This run uses the ASAP7 PDK with modified .lib files. The gates' delay, capacitance and power values were changed, so the results differ from those of the original ASAP7. The other PDK files (.lef, .gds, wire RC) are unchanged.

### config.mk
export PLATFORM = asap7
export DESIGN_NAME = game_referee
export DESIGN_NICKNAME = d
export VERILOG_FILES = /design/src/rtl/game_referee.sv
export SDC_FILE = /design/constraint.sdc
export NUM_CORES = 1
export LEC_CHECK = 0
export ABC_AREA = 1
export ABC_CLOCK_PERIOD_IN_PS = 1010
export BUFFER_PORTS_ARGS = -buffer_cell BUFx2_ASAP7_75t_R
export CORE_UTILIZATION = 50
export CORNER = WC
export DETAILED_ROUTE_END_ITERATION = 10
export PLACE_DENSITY = 0.84
export SETUP_SLACK_MARGIN = 10.0
export SLEW_MARGIN = 20
export SYNTH_ARGS = -nofsm -noshare
export SYNTH_HDL_FRONTEND = slang
export SYNTH_SLANG_ARGS = --single-unit
export WC_NLDM_LIB_FILES = /design/modified/asap7sc7p5t_AO_RVT_SS_nldm_211120.lib /design/modified/asap7sc7p5t_INVBUF_RVT_SS_nldm_220122.lib /design/modified/asap7sc7p5t_OA_RVT_SS_nldm_211120.lib /design/modified/asap7sc7p5t_SIMPLE_RVT_SS_nldm_211120.lib /design/modified/asap7sc7p5t_SEQ_RVT_SS_nldm_220123.lib
### constraint.sdc
# times in ps, capacitances in fF
create_clock -name clock -period 1010 [get_ports clock]
set_input_delay 101 -clock clock [delete_from_list [all_inputs] [get_ports clock]]
set_output_delay 101 -clock clock [all_outputs]
set_load 5 [all_outputs]
### src/rtl/game_referee.sv
// Tic-tac-toe referee: captures a board, applies agent/player moves, and declares win or draw.
// Define GAME_REFEREE_REWARD_EN to add a registered signed reward output.
module game_referee #(
  parameter int         MAX_MOVES   = 9,
  parameter logic [1:0] AGENT_MARK  = 2'b01,
  parameter logic [1:0] PLAYER_MARK = 2'b10
) (
  input  logic        clock,
  input  logic        reset,
  input  logic        training,
  input  logic [17:0] state_in,
  input  logic [3:0]  action_in,
  input  logic [15:0] counter_in,
  output logic [17:0] board,
  output logic        move_ready,
  output logic        illegal_move,
  output logic        game_over,
  output logic [1:0]  winner,
  output logic [3:0]  move_count
`ifdef GAME_REFEREE_REWARD_EN
  ,
  output logic signed [7:0] reward
`endif
);

  typedef enum logic [1:0] {IDLE, PLAY, CHECK, DONE} state_t;

  localparam logic [3:0] MAX_CNT = 4'(MAX_MOVES);

  state_t      state, state_d;
  logic [17:0] board_d;
  logic [3:0]  count_d;
  logic [1:0]  winner_d;
  logic        illegal_d;
  logic        legal;
  logic [1:0]  mark;
  logic        agent_line, player_line;
  logic        counter_unused;
`ifdef GAME_REFEREE_REWARD_EN
  logic signed [7:0] reward_d;
`endif

  // Only the parity of the move counter selects the mover.
  assign counter_unused = ^counter_in[15:1];

  function automatic logic has_line(input logic [17:0] b, input logic [1:0] m);
    logic [8:0] h;
    for (int i = 0; i < 9; i++) h[i] = (b[2*i +: 2] == m);
    return (h[0] & h[1] & h[2]) | (h[3] & h[4] & h[5]) | (h[6] & h[7] & h[8]) |
           (h[0] & h[3] & h[6]) | (h[1] & h[4] & h[7]) | (h[2] & h[5] & h[8]) |
           (h[0] & h[4] & h[8]) | (h[2] & h[4] & h[6]);
  endfunction

  assign move_ready  = (state == PLAY);
  assign game_over   = (state == DONE);
  assign mark        = counter_in[0] ? AGENT_MARK : PLAYER_MARK;
  assign agent_line  = has_line(board, AGENT_MARK);
  assign player_line = has_line(board, PLAYER_MARK);

  // Indices 9..15 match no cell, so they are never legal.
  always_comb begin
    legal = 1'b0;
    for (int i = 0; i < 9; i++)
      if (action_in == 4'(i)) legal = (board[2*i +: 2] == 2'b00);
  end

  always_comb begin
    // NOTE: every output of this block gets a default first, so no path can infer a latch.
    state_d   = state;
    board_d   = board;
    count_d   = move_count;
    winner_d  = winner;
    illegal_d = 1'b0;
`ifdef GAME_REFEREE_REWARD_EN
    reward_d  = 8'sd0;
`endif
    case (state)
      IDLE: if (training) begin
        board_d  = state_in;
        count_d  = 4'd0;
        winner_d = 2'b00;
        state_d  = PLAY;
      end
      PLAY: if (legal) begin
        for (int i = 0; i < 9; i++)
          if (action_in == 4'(i)) board_d[2*i +: 2] = mark;
        if (move_count != MAX_CNT) count_d = move_count + 4'd1;
        state_d = CHECK;
      end else begin
        illegal_d = 1'b1;
`ifdef GAME_REFEREE_REWARD_EN
        reward_d  = -8'sd5;
`endif
      end
      CHECK: begin
        // Agent line takes priority when a preloaded board completes both.
        if (agent_line)                winner_d = 2'b01;
        else if (player_line)          winner_d = 2'b10;
        else if (move_count == MAX_CNT) winner_d = 2'b11;
        state_d = (winner_d != 2'b00) ? DONE : PLAY;
`ifdef GAME_REFEREE_REWARD_EN
        case (winner_d)
          2'b01:   reward_d = 8'sd10;
          2'b10:   reward_d = -8'sd10;
          default: reward_d = 8'sd0;
        endcase
`endif
      end
      default: ;
    endcase
    if (state != IDLE && !training) begin
      state_d   = IDLE;
      board_d   = '0;
      count_d   = 4'd0;
      winner_d  = 2'b00;
      illegal_d = 1'b0;
`ifdef GAME_REFEREE_REWARD_EN
      reward_d  = 8'sd0;
`endif
    end
  end

  // NOTE: registers use non-blocking assignments so every flop samples pre-edge values.
  always_ff @(posedge clock or posedge reset) begin
    if (reset) begin
      state        <= IDLE;
      board        <= '0;
      move_count   <= 4'd0;
      winner       <= 2'b00;
      illegal_move <= 1'b0;
`ifdef GAME_REFEREE_REWARD_EN
      reward       <= 8'sd0;
`endif
    end else begin
      state        <= state_d;
      board        <= board_d;
      move_count   <= count_d;
      winner       <= winner_d;
      illegal_move <= illegal_d;
`ifdef GAME_REFEREE_REWARD_EN
      reward       <= reward_d;
`endif
    end
  end

endmodule
### asap7_excerpts/config.mk
# Excerpt of asap7/config.mk
# The design's config.mk overrides what is set with ?=.
export DONT_USE_CELLS          = *x1p*_ASAP7* *xp*_ASAP7*
export DONT_USE_CELLS          += SDF* ICG*
export IO_PLACER_H             ?= M4
export IO_PLACER_V             ?= M5
export MIN_ROUTING_LAYER       ?= M2
export MIN_CLK_ROUTING_LAYER   ?= M4
export MAX_ROUTING_LAYER       ?= M7
### asap7_excerpts/tech.lef
# Excerpt of asap7/lef/asap7_tech_1x_201209.lef
LAYER M1
  TYPE ROUTING ;
  DIRECTION VERTICAL ;
  PITCH 0.036 ;
  WIDTH 0.018 ;
END M1
LAYER M2
  TYPE ROUTING ;
  DIRECTION HORIZONTAL ;
  WIDTH 0.018 ;
  PITCH 0.045 0.036 ;
END M2
LAYER M3
  TYPE ROUTING ;
  DIRECTION VERTICAL ;
  PITCH 0.036 ;
  WIDTH 0.018 ;
END M3
LAYER M4
  TYPE ROUTING ;
  DIRECTION HORIZONTAL ;
  PITCH 0.048 ;
  WIDTH 0.024 ;
END M4
LAYER M5
  TYPE ROUTING ;
  DIRECTION VERTICAL ;
  PITCH 0.048 ;
  WIDTH 0.024 ;
END M5
LAYER M6
  TYPE ROUTING ;
  DIRECTION HORIZONTAL ;
  PITCH 0.064 ;
  WIDTH 0.032 ;
END M6
LAYER M7
  TYPE ROUTING ;
  DIRECTION VERTICAL ;
  PITCH 0.064 ;
  WIDTH 0.032 ;
  TYPE ROUTING ;
  DIRECTION VERTICAL ;
END M7
# Excerpt of asap7/lef/asap7sc7p5t_28_R_1x_220121a.lef
SITE asap7sc7p5t
  CLASS CORE ;
  SIZE 0.054 BY 0.270 ;
END asap7sc7p5t
### asap7_excerpts/setRC.tcl
# Excerpt of asap7/setRC.tcl
# kohm/um and fF/um, for estimates until the routed wires are extracted.
set_layer_rc -layer M2 -resistance 4.62311E-02 -capacitance 1.84542E-01
set_layer_rc -layer M3 -resistance 3.63251E-02 -capacitance 1.53955E-01
set_layer_rc -layer M4 -resistance 2.03083E-02 -capacitance 1.89434E-01
set_layer_rc -layer M5 -resistance 1.93005E-02 -capacitance 1.71593E-01
set_layer_rc -layer M6 -resistance 1.18619E-02 -capacitance 1.76146E-01
set_layer_rc -layer M7 -resistance 1.25311E-02 -capacitance 1.47030E-01
set_wire_rc -signal -resistance 3.23151E-02 -capacitance 1.73323E-01
set_wire_rc -clock -resistance 5.13971E-02 -capacitance 1.44549E-01
### asap7_excerpts/modified/cells.lib
/* modified .lib (not the original values) */
/* Excerpt of the modified library that the flow read. Cells: for some kinds of gate, the type with
   the most instances after synthesis. Some cells of the worst setup path after synthesis are
   included. Some of that path's arcs have their delay table, with only the index points near the
   path's slews and loads. The other tables are samples, cut to their first index points. Units and
   nominal conditions, the same in each file, are given once. Other cells, attributes and tables are
   omitted. */
/* /design/modified/asap7sc7p5t_AO_RVT_SS_nldm_211120.lib (modified) */
library (asap7sc7p5t_AO_RVT_SS_nldm_211120) {
  delay_model : table_lookup;
  capacitive_load_unit (1,ff);
  leakage_power_unit : "1pW";
  time_unit : "1ps";
  voltage_unit : "1V";
  nom_voltage : 0.63;
  lu_table_template (delay_template_7x7_x1) {
    variable_1 : input_net_transition;
    variable_2 : total_output_net_capacitance;
  }
  cell (AO21x1_ASAP7_75t_R) {
    area : 0.08748;
    leakage_power () {
      value : 861.608;
    }
    pin (Y) {
      direction : output;
      function : "(A1 * A2) + (B)";
      timing () {
        related_pin : "A1";
        timing_sense : positive_unate;
        timing_type : combinational;
        cell_rise (delay_template_7x7_x1) {
          index_1 ("5, 10");
          index_2 ("0.72, 1.44");
          values ( \
            "37.5315, 45.518", \
            "39.4521, 47.4433" \
          );
        }
      }
    }
    pin (A1) {
      direction : input;
      capacitance : 0.679148;
    }
    pin (A2) {
      direction : input;
      capacitance : 0.697293;
    }
    pin (B) {
      direction : input;
      capacitance : 0.698466;
    }
  }
}
/* /design/modified/asap7sc7p5t_INVBUF_RVT_SS_nldm_220122.lib (modified) */
library (asap7sc7p5t_INVBUF_RVT_SS_nldm_211120) {
  lu_table_template (delay_template_7x7_x1) {
    variable_1 : input_net_transition;
    variable_2 : total_output_net_capacitance;
  }
  cell (BUFx3_ASAP7_75t_R) {
    area : 0.08748;
    leakage_power () {
      value : 2065.06;
    }
    pin (Y) {
      direction : output;
      function : "A";
      timing () {
        related_pin : "A";
        timing_sense : positive_unate;
        timing_type : combinational;
        cell_rise (delay_template_7x7_x1) {
          index_1 ("5, 10");
          index_2 ("1.44, 2.88, 5.76");
          values ( \
            "30.4733, 35.7961, 45.2307", \
            "32.9726, 38.2726, 47.7254" \
          );
        }
      }
    }
    pin (A) {
      direction : input;
      capacitance : 0.78165;
    }
  }
  cell (INVx1_ASAP7_75t_R) {
    area : 0.04374;
    leakage_power () {
      value : 473.796;
    }
    pin (Y) {
      direction : output;
      function : "!A";
    }
    pin (A) {
      direction : input;
      capacitance : 0.636643;
    }
  }
  cell (INVx2_ASAP7_75t_R) {
    area : 0.05832;
    pin (Y) {
      direction : output;
      function : "!A";
      timing () {
        related_pin : "A";
        timing_sense : negative_unate;
        timing_type : combinational;
        cell_fall (delay_template_7x7_x1) {
          index_1 ("80, 160, 320");
          index_2 ("5.76, 11.52");
          values ( \
            "56.2985, 79.0946", \
            "77.0448, 109.393", \
            "105.602, 150.42" \
          );
        }
      }
    }
    pin (A) {
      direction : input;
      capacitance : 1.2203;
    }
  }
}
/* /design/modified/asap7sc7p5t_OA_RVT_SS_nldm_211120.lib (modified) */
library (asap7sc7p5t_OA_RVT_SS_nldm_211120) {
  lu_table_template (delay_template_7x7_x1) {
    variable_1 : input_net_transition;
    variable_2 : total_output_net_capacitance;
  }
  power_lut_template (power_template_7x7_x1) {
    variable_1 : input_transition_time;
    variable_2 : total_output_net_capacitance;
  }
  cell (OAI21x1_ASAP7_75t_R) {
    area : 0.11664;
    leakage_power () {
      value : 1279.17;
    }
    pin (Y) {
      direction : output;
      function : "(!A1 * !A2) + (!B)";
      timing () {
        related_pin : "A2";
        timing_sense : negative_unate;
        timing_type : combinational;
        cell_fall (delay_template_7x7_x1) {
          index_1 ("20, 40");
          index_2 ("0.72, 1.44, 2.88");
          values ( \
            "16.2633, 19.8925, 26.74", \
            "20.5852, 24.7747, 32.4682" \
          );
        }
      }
      internal_power () {
        related_pin : "B";
        when : "(!A1 * A2)";
        rise_power (power_template_7x7_x1) {
          index_1 ("5, 10");
          index_2 ("0.72, 1.44");
          values ( \
            "0.179616, 0.181863", \
            "0.176423, 0.178666" \
          );
        }
      }
    }
    pin (A1) {
      direction : input;
      capacitance : 0.935698;
    }
    pin (A2) {
      direction : input;
      capacitance : 0.795674;
    }
    pin (B) {
      direction : input;
      capacitance : 1.06248;
    }
  }
}
/* /design/modified/asap7sc7p5t_SIMPLE_RVT_SS_nldm_211120.lib (modified) */
library (asap7sc7p5t_SIMPLE_RVT_SS_nldm_211120) {
  lu_table_template (delay_template_7x7_x1) {
    variable_1 : input_net_transition;
    variable_2 : total_output_net_capacitance;
  }
  power_lut_template (power_template_7x7_x1) {
    variable_1 : input_transition_time;
    variable_2 : total_output_net_capacitance;
  }
  cell (AND2x2_ASAP7_75t_R) {
    area : 0.08748;
    leakage_power () {
      value : 1061.48;
    }
    pin (Y) {
      direction : output;
      function : "(A * B)";
      timing () {
        related_pin : "B";
        timing_sense : positive_unate;
        timing_type : combinational;
        cell_rise (delay_template_7x7_x1) {
          index_1 ("20, 40");
          index_2 ("1.44, 2.88");
          values ( \
            "41.4066, 48.5464", \
            "49.3347, 56.4454" \
          );
        }
      }
    }
    pin (A) {
      direction : input;
      capacitance : 0.528045;
    }
    pin (B) {
      direction : input;
      capacitance : 0.578658;
    }
  }
  cell (NAND2x1_ASAP7_75t_R) {
    area : 0.08748;
    leakage_power () {
      value : 397.761;
    }
    pin (Y) {
      direction : output;
      function : "(!A) + (!B)";
      timing () {
        related_pin : "B";
        timing_sense : negative_unate;
        timing_type : combinational;
        cell_rise (delay_template_7x7_x1) {
          index_1 ("40, 80");
          index_2 ("2.88, 5.76, 11.52");
          values ( \
            "52.9504, 78.0682, 127.721", \
            "71.0444, 98.2588, 147.878" \
          );
        }
      }
      internal_power () {
        related_pin : "B";
        rise_power (power_template_7x7_x1) {
          index_1 ("5, 10, 20");
          index_2 ("0.72, 1.44");
          values ( \
            "0.128512, 0.132532", \
            "0.123234, 0.128267", \
            "0.119136, 0.121851" \
          );
        }
      }
    }
    pin (A) {
      direction : input;
      capacitance : 0.897152;
    }
    pin (B) {
      direction : input;
      capacitance : 0.896711;
    }
  }
  cell (NOR2x1_ASAP7_75t_R) {
    area : 0.08748;
    leakage_power () {
      value : 879.144;
    }
    pin (Y) {
      direction : output;
      function : "(!A * !B)";
      timing () {
        related_pin : "A";
        timing_sense : negative_unate;
        timing_type : combinational;
        cell_fall (delay_template_7x7_x1) {
          index_1 ("40, 80, 160");
          index_2 ("0.72, 1.44");
          values ( \
            "39.2734, 47.0525", \
            "54.0866, 64.542", \
            "75.2285, 89.6544" \
          );
        }
      }
    }
    pin (A) {
      direction : input;
      capacitance : 1.17526;
    }
    pin (B) {
      direction : input;
      capacitance : 1.19457;
    }
  }
  cell (OR2x2_ASAP7_75t_R) {
    area : 0.08748;
    leakage_power () {
      value : 937.43;
    }
    pin (Y) {
      direction : output;
      function : "(A) + (B)";
      timing () {
        related_pin : "A";
        timing_sense : positive_unate;
        timing_type : combinational;
        cell_rise (delay_template_7x7_x1) {
          index_1 ("5, 10, 20");
          index_2 ("1.44, 2.88");
          values ( \
            "30.2154, 36.3614", \
            "32.3965, 38.5368", \
            "36.5294, 42.6538" \
          );
        }
      }
    }
    pin (A) {
      direction : input;
      capacitance : 0.525068;
    }
    pin (B) {
      direction : input;
      capacitance : 0.540371;
    }
  }
  cell (TIEHIx1_ASAP7_75t_R) {
    area : 0.04374;
    leakage_power () {
      value : 0.654542;
    }
    pin (H) {
      direction : output;
      function : "1";
    }
  }
}
/* /design/modified/asap7sc7p5t_SEQ_RVT_SS_nldm_220123.lib (modified) */
library (asap7sc7p5t_SEQ_RVT_SS_nldm_220123) {
  lu_table_template (delay_template_7x7) {
    variable_1 : input_net_transition;
    variable_2 : total_output_net_capacitance;
  }
  power_lut_template (passive_power_template_7x1) {
    variable_1 : input_transition_time;
  }
  cell (DFFASRHQNx1_ASAP7_75t_R) {
    area : 0.37908;
    leakage_power () {
      value : 2923.2;
    }
    pin (QN) {
      direction : output;
      function : "IQN";
      timing () {
        related_pin : "CLK";
        timing_sense : non_unate;
        timing_type : rising_edge;
        cell_rise (delay_template_7x7) {
          index_1 ("5, 10");
          index_2 ("1.44, 2.88, 5.76, 11.52");
          values ( \
            "131.161, 152.328, 187.362, 248.267", \
            "134.076, 155.237, 190.27, 251.18" \
          );
        }
      }
    }
    pin (CLK) {
      direction : input;
      capacitance : 0.568516;
      internal_power () {
        when : "(!D * !RESETN * !SETN * !QN)";
        rise_power (passive_power_template_7x1) {
          index_1 ("5, 10");
          values ( \
            "0.159201, 0.158022" \
          );
        }
      }
    }
    pin (D) {
      direction : input;
      capacitance : 0.691432;
    }
    pin (RESETN) {
      direction : input;
      capacitance : 0.922273;
    }
    pin (SETN) {
      direction : input;
      capacitance : 1.3446;
    }
    ff (IQN,IQNN) {
      clear : "!SETN";
      clocked_on : "CLK";
      next_state : "!D";
      preset : "!RESETN";
    }
  }
}
Results with the modified .lib:
Word-level counts from Yosys, hierarchy flattened
Cells that the tools add are included.
{"block": "word_totals", "regBits": 27, "input_bits": 41, "output_inout_bits": 27, "elab_cells": 176}
{"block": "classes", "n_addsub": 1, "eq_ne": 43, "n_mux": 43, "bitwise": 46, "reduce_logical": 30}
{"operator": "$mux W18", "count": 3}
{"operator": "$mux W2", "count": 20}
{"operator": "$reduce_and A4 Y1", "count": 10}
{"operator": "$pmux W18 S2", "count": 1}
{"operator": "$ne A3 B1 Y1 const B", "count": 11}
{"operator": "$and A1 B1 Y1", "count": 32}
{"operator": "$eq A2 B2 Y1 const B", "count": 11}
{"operator": "$eq A2 B1 Y1 const B", "count": 10}
{"operator": "$logic_not A2 Y1", "count": 10}
{"operator": "$eq A4 B3 Y1 const B", "count": 4}
{"operator": "$mux W4", "count": 4}
{"operator": "$or A1 B1 Y1", "count": 14}
{"operator": "$mux W1", "count": 12}
{"operator": "$eq A4 B2 Y1 const B", "count": 2}
{"operator": "$eq A4 B4 Y1 const B", "count": 2}
{"operator": "$pmux W4 S2", "count": 1}
{"operator": "$pmux W2 S3", "count": 1}
{"operator": "$reduce_bool A3 Y1", "count": 2}
{"operator": "$add A4 B1 Y4 const B", "count": 1}
{"operator": "$eq A4 B1 Y1 const B", "count": 1}
{"operator": "$logic_not A4 Y1", "count": 1}
{"operator": "$ne A4 B4 Y1 const B", "count": 1}
{"operator": "$pmux W2 S2", "count": 1}
{"operator": "$reduce_bool A2 Y1", "count": 2}
{"operator": "other kinds (6)", "count": 6}

Logic depth before layout (Yosys ltp)
{"block": "depth", "word_depth": 17, "depth_mapped": 10, "ltp_nobuf": 10}

Worst setup path before layout
Ideal clock, no wire load.
{"block": "synth_path", "kind": "register to register", "start": "reg board[5]", "end": "reg state[1]", "setup_ps": 58.1, "arrival_time_ps": 571.5, "required_ps": 951.9, "path_slack_ps": 380.4, "path_stages_with_launch": 11, "path_buffers": 0, "period_less_slack_ps": 629.6, "cell_sequence": "DFFASRHQNx1 -> INVx2 -> NAND2x1 -> NOR2x1 -> OAI21x1 -> AND2x2 -> AND3x1 -> OAI21x1 -> INVx1 -> OAI21x1 -> INVx1"}
{"block": "synth_between", "elab_chain_len": 16, "elab_cells_between_ends": 43, "classes_between": "3 x eq/ne; 13 x mux; 24 x bitwise; 3 x reduce/logical"}
{"element": "from (decl)", "line": "14", "source": "output logic [17:0] board,"}
{"element": "from (signal assigned)", "line": "136", "source": "board <= board_d;"}
{"element": "$eq A2 B2 Y1", "line": "48", "source": "for (int i = 0; i < 9; i++) h[i] = (b[2*i +: 2] == m);"}
{"element": "$and A1 B1 Y1", "line": "49", "source": "return (h[0] & h[1] & h[2]) | (h[3] & h[4] & h[5]) | (h[6] & h[7] & h[8]) |"}
{"element": "$or A1 B1 Y1 (3 in a row)", "line": "49"}
{"element": "$or A1 B1 Y1 (3 in a row)", "line": "50", "source": "(h[0] & h[3] & h[6]) | (h[1] & h[4] & h[7]) | (h[2] & h[5] & h[8]) |"}
{"element": "$or A1 B1 Y1", "line": "51", "source": "(h[0] & h[4] & h[8]) | (h[2] & h[4] & h[6]);"}
{"element": "$mux W2", "line": "98", "source": "else if (player_line) winner_d = 2'b10;"}
{"element": "$mux W2", "line": "97", "source": "if (agent_line) winner_d = 2'b01;"}
{"element": "$mux W2", "line": "77", "source": "case (state)"}
{"element": "$reduce_bool A2 Y1", "line": "100", "source": "state_d = (winner_d != 2'b00) ? DONE : PLAY;"}
{"element": "$mux W2", "line": "100"}
{"element": "$pmux W2 S3", "line": "77"}
{"element": "$mux W2", "line": "111", "source": "if (state != IDLE && !training) begin"}
{"element": "to (signal assigned)", "line": "135", "source": "state <= state_d;"}
{"element": "to (decl)", "line": "30", "source": "state_t state, state_d;"}
Parallel ways exist; a longest one is shown, timed or not. The select of a mux whose other input is x is not followed.
A chain may end at the register's enable or synchronous reset.

Worst setup path in the final report
{"block": "layout_path", "start": "reg state[0]", "end": "reg board[2]"}
{"block": "layout_between", "elab_chain_len": 4, "elab_cells_between_ends": 11, "classes_between": "4 x eq/ne; 2 x mux; 5 x reduce/logical"}
{"element": "$reduce_bool A2 Y1", "line": "111"}
{"element": "$logic_and A1 B1 Y1", "line": "111"}
{"element": "$ne A3 B1 Y1 (no line), or another cell as far along"}
{"element": "$reduce_and A4 Y1 (no line)"}
Parallel ways exist; a longest one is shown, timed or not.

Cells and area after synthesis, for the excerpt's cell types
{"cell": "OAI21x1", "count": 58, "total_area_um2": 6.765}
{"cell": "NAND2x1", "count": 46, "total_area_um2": 4.024}
{"cell": "INVx1", "count": 40, "total_area_um2": 1.750}
{"cell": "DFFASRHQNx1", "count": 27, "total_area_um2": 10.235}
{"cell": "AO21x1", "count": 26, "total_area_um2": 2.274}
{"cell": "INVx2", "count": 19, "total_area_um2": 1.108}
{"cell": "NOR2x1", "count": 15, "total_area_um2": 1.312}
{"cell": "AND2x2", "count": 13, "total_area_um2": 1.137}
{"cell": "OR2x2", "count": 13, "total_area_um2": 1.137}
{"cell": "BUFx3", "count": 3, "total_area_um2": 0.262}
{"cell": "TIEHIx1", "count": 1, "total_area_um2": 0.044}
{"cell": "other types (16)", "count": 38, "total_area_um2": 4.418}
{"cell": "all cells", "count": 299, "total_area_um2": 34.467}

Slew, load and delay along the worst setup path after synthesis
Ideal clock, no wire load.
{"block": "synth_launch", "kind": "register to register", "launch_clock_arrival_ps": 0.0}
{"cell": "DFFASRHQNx1", "arc": "CLK -> QN", "edge_in_out": "rise -> rise", "input_transition_ps": 0.0, "fanout": 4, "load_fF": 3.24, "arc_delay_ps": 153.8}
{"cell": "INVx2", "arc": "A -> Y", "edge_in_out": "rise -> fall", "input_transition_ps": 105.3, "fanout": 3, "load_fF": 6.96, "arc_delay_ps": 68.2}
{"cell": "NAND2x1", "arc": "B -> Y", "edge_in_out": "fall -> rise", "input_transition_ps": 74.9, "fanout": 3, "load_fF": 3.42, "arc_delay_ps": 73.8}
{"cell": "NOR2x1", "arc": "A -> Y", "edge_in_out": "rise -> fall", "input_transition_ps": 103.1, "fanout": 1, "load_fF": 0.93, "arc_delay_ps": 63.5}
{"cell": "OAI21x1", "arc": "A1 -> Y", "edge_in_out": "fall -> rise", "input_transition_ps": 61.9, "fanout": 1, "load_fF": 0.58, "arc_delay_ps": 29.9}
{"cell": "AND2x2", "arc": "B -> Y", "edge_in_out": "rise -> rise", "input_transition_ps": 35.7, "fanout": 2, "load_fF": 1.21, "arc_delay_ps": 46.5}
{"cell": "AND3x1", "arc": "B -> Y", "edge_in_out": "rise -> rise", "input_transition_ps": 21.9, "fanout": 1, "load_fF": 0.80, "arc_delay_ps": 48.4}
{"cell": "OAI21x1", "arc": "A2 -> Y", "edge_in_out": "rise -> fall", "input_transition_ps": 27.5, "fanout": 2, "load_fF": 1.70, "arc_delay_ps": 23.0}
{"cell": "INVx1", "arc": "A -> Y", "edge_in_out": "fall -> rise", "input_transition_ps": 35.1, "fanout": 1, "load_fF": 0.80, "arc_delay_ps": 25.5}
{"cell": "OAI21x1", "arc": "A2 -> Y", "edge_in_out": "rise -> fall", "input_transition_ps": 29.4, "fanout": 1, "load_fF": 0.64, "arc_delay_ps": 17.8}
{"cell": "INVx1", "arc": "A -> Y", "edge_in_out": "fall -> rise", "input_transition_ps": 24.4, "fanout": 1, "load_fF": 0.69, "arc_delay_ps": 20.9}
{"block": "synth_capture", "arrival_time_ps": 571.5, "required_ps": 951.9, "path_slack_ps": 380.4}

Results with the modified .lib:
==> flow_metrics.env <==
export IMPL_status="completed"
export IMPL_ff_latch_area_um2=10.2
export IMPL_syn_inst=299
export IMPL_drv_cap=0
export IMPL_rows=30
export IMPL_synth_top_cell_by_area="DFFASRHQNx1"
export IMPL_synth_compound_area_share_pct=28.9
export IMPL_core_um2=66.9
export IMPL_ys_seq_elements=27
export IMPL_crit_slowest_cell="DFFASRHQNx1"
export IMPL_p_clk_share_pct=6.5
export IMPL_crit_required_ps=1098
export IMPL_cts_root_buf="BUFx2"
export IMPL_min_period_ps=786
export IMPL_postCtsSetupBuffers=0
export IMPL_ys_types=27
export IMPL_seq_area_frac_synth_pct=29.7
export IMPL_gp_congestion=0.563
export IMPL_worst_pin_slew_ps=245
export IMPL_area_growth_pct=18.6
export IMPL_timing_final_ws_setup_ps=224
export IMPL_cts_sinks=27
export IMPL_vias=2698
export IMPL_end_kind="flop"
export IMPL_rsz0062_at_grt="false"
export IMPL_grt_pass1_wl_um=1150
export IMPL_nets=421
export IMPL_clock_skew_final_ps=16.3
export IMPL_drt_pass1_iterations=2
export IMPL_clk_pin_slew_worst_paths_ps=124
export IMPL_pwr_share_seq_pct=22.7
export IMPL_pin_count=68
export IMPL_p_int_uw=71.5
export IMPL_synth_simple_area_share_pct=29.8
export IMPL_final_max_slew_viol_count=0
export IMPL_fmax_ghz=1.27
export IMPL_crit_top_cell="OAI21x1"
export IMPL_drt_iter0_drc=25
export IMPL_drive_gt1_share_pct=29.8
export IMPL_synth_comb_area_leader="simple AND/OR/NAND/NOR gates"
export IMPL_io_buffers=52
export IMPL_grt_pass1_vias=2644
export IMPL_timing_final_crit_share_pct=77.9
export IMPL_drtAntennaViolNets=0
export IMPL_die_h_um=10.3
export IMPL_worst_ir_drop_vdd_mv=1.22
export IMPL_p_leak_nw=256
export IMPL_grt_max_degree=19
export IMPL_totalWireLength_um=680
export IMPL_setup_violations=0
export IMPL_drt_wirelength_per_cell_um=1.55
export IMPL_sw_frac_of_total_pct=61.0
export IMPL_drc=0
export IMPL_ys_warn_count=1
export IMPL_vias_per_cell=6.15
export IMPL_worstHoldPathType="input pin to flop"
export IMPL_synthXorXnorAreaFrac_pct=0
export IMPL_fillCellCount=397
export IMPL_clock_path_buffers=2
export IMPL_powerDensity_mw_per_mm2=4500
export IMPL_h_tree_depth=1
export IMPL_hold_viol=0
export IMPL_path_cells="INVx4 > AND3x4 > OAI21x1 > OR3x2 > OAI21x1 > BUFx2 > OAI21x1 > OAI21x1"
export IMPL_clkLatencyLatePin_ps=127
export IMPL_cts_hold_buffers=1
export IMPL_preCtsSetupSlack_ps=259
export IMPL_relSlewSlack_pct=23.3
export IMPL_n_antenna_cell=0
export IMPL_syn_avg_cell_area_um2=0.115
export IMPL_post_dp_hpwl_um=563
export IMPL_critPathArrivalTime_ps=874
export IMPL_cp_start_kind="flop"
export IMPL_synth_area_leaders="DFFASRHQNx1 30%, OAI21x1 20%, NAND2x1 12%"
export IMPL_synth_top_area_share_pct=29.7
export IMPL_initial_core_util_pct=51.5
export IMPL_crit_type="flop to flop"
export IMPL_switchingPower_uw=112
export IMPL_multi_input_area_um2=20.2
export IMPL_tritoncts="built"
export IMPL_cts_resized=0
export IMPL_synth_fa_ha_area_share_pct=0
export IMPL_p_comb_share_pct=70.7
export IMPL_grt_overflow=0
export IMPL_netlist_area_um2=34.5
export IMPL_path_max_fanout=15
export IMPL_cts_made_buffers=3
export IMPL_slowest_delay_ps=278
export IMPL_die_w_um=10.3
export IMPL_die_area_um2=106
export IMPL_track_usage_pct=8.22
export IMPL_fin_setup_tns_ps=0
[cells in the final DEF (no fill, tap or decap), types with 3 or more instances in the layout]
cell	netlist	routed
DFFASRHQNx1	27	27
OAI21x1	58	58
TIEHIx1	1	27
OR3x1	12	12
NOR2x1	15	15
AO21x1	26	26
INVx2	19	20
OR2x2	13	13
INVx1	40	39
AND3x1	5	5
BUFx2	1	61
AND4x1	3	3
NAND2x1	46	46
AND2x2	13	13
OAI22x1	5	5
[worst max-delay path: cells and delay by family (launching register included)]
kind / cells / cell delay [ps]
flops: 1 / 278
simple gates: 2 / 173
buf+inv: 2 / 157
compound gates: 4 / 131
[layer usage]
layer  routed length, um  part of all wire [%]  GRT usage, %
M2                   239                    35          17.4
M3                   350                    51          17.4
M4                    70                    10          2.73
M5                    19                   2.8          2.34
M6                     0                     0             0
M7                     0                     0             0
[final timing paths]
kind / from / to / slack, ps / cells after the start
setup / recovery: state[0]$_DFFE_PP0P_ / board[2]$_DFFE_PP0P_ / 224 / 8
hold / removal: state_in[15] / board[15]$_DFFE_PP0P_ / 9 / 4
setup reg to reg: state[0]$_DFFE_PP0P_ / board[2]$_DFFE_PP0P_ / 224 / 8
hold reg to reg: winner[0]$_DFFE_PP0P_ / winner[0]$_DFFE_PP0P_ / 138 / 1
max in group asynchronous: reset / winner[0]$_DFFE_PP0P_ / 758 / 5
min in group asynchronous: reset / move_count[2]$_DFFE_PP0P_ / 45 / 4
[sequential cells by signal, summed over array words and instances, names as in the netlist]
| name | flops |
|---|---|
| board | 18 |
| move_count | 4 |
| state | 2 |
| winner | 2 |
| illegal_move | 1 |
[area by class of cell]
class / count / area share (%)
Clock buffer: 3 / 0.535
Clock inverter: 1 / 0.178
Inverter: 60 / 7.24
Multi-Input combinational cell: 203 / 49.5
Sequential cell: 27 / 25.0
Tap cell: 60 / 4.28
Tie cell: 27 / 2.89
Timing Repair Buffer: 58 / 10.3
[synth_stat cells]
master / n
BUFx6f: 2
AND3x1: 5
AOI221x1: 1
AND4x1: 3
TIEHIx1: 1
AO21x1: 26
BUFx12f: 1
NAND3x1: 1
OAI22x1: 5
AND2x4: 1
DFFASRHQNx1: 27
OR2x2: 13
INVx2: 19
INVx4: 1
NAND2x1: 46
AND3x4: 1
OR4x1: 1
AND2x2: 13
BUFx3: 3
NAND2x2: 1
NOR2x1: 15
BUFx2: 1
BUFx5: 1
OR3x2: 1
OAI21x1: 58
INVx1: 40
OR3x1: 12
[power groups by stage]
stage               Clock, mW  Combinational [mW]  Sequential (mW)
floorplan                   0               0.116           0.0380
global placement            0               0.128           0.0417
detailed placement          0               0.130           0.0422
CTS                    0.0121               0.130           0.0418
global route           0.0130               0.137           0.0427
finish                 0.0120               0.130           0.0418
[through the flow]
stage,hold WS [ps],cells,power [mW],util [%],cell area (um^2)
2_1_floorplan,133,325,0.154,-,35.6
3_3_place_gp,139,433,0.170,60.4,40.4
3_5_place_dp,139,433,0.172,60.4,40.4
4_1_cts,3.58,438,0.184,61.0,40.8
5_1_grt,2.77,439,0.192,61.1,40.9
6_report,8.75,439,0.184,61.1,40.9
[kinds of logic (layout without fill, tap and decap cells)]
logic type | after synthesis | in the layout
buffers and inverters | 68 | 122
AO/OA/AOI/OAI | 90 | 90
flip-flops | 27 | 27
other | 1 | 27
AND/OR/NAND/NOR | 113 | 113
No activity file was read; power rests on OpenSTA's default activity.
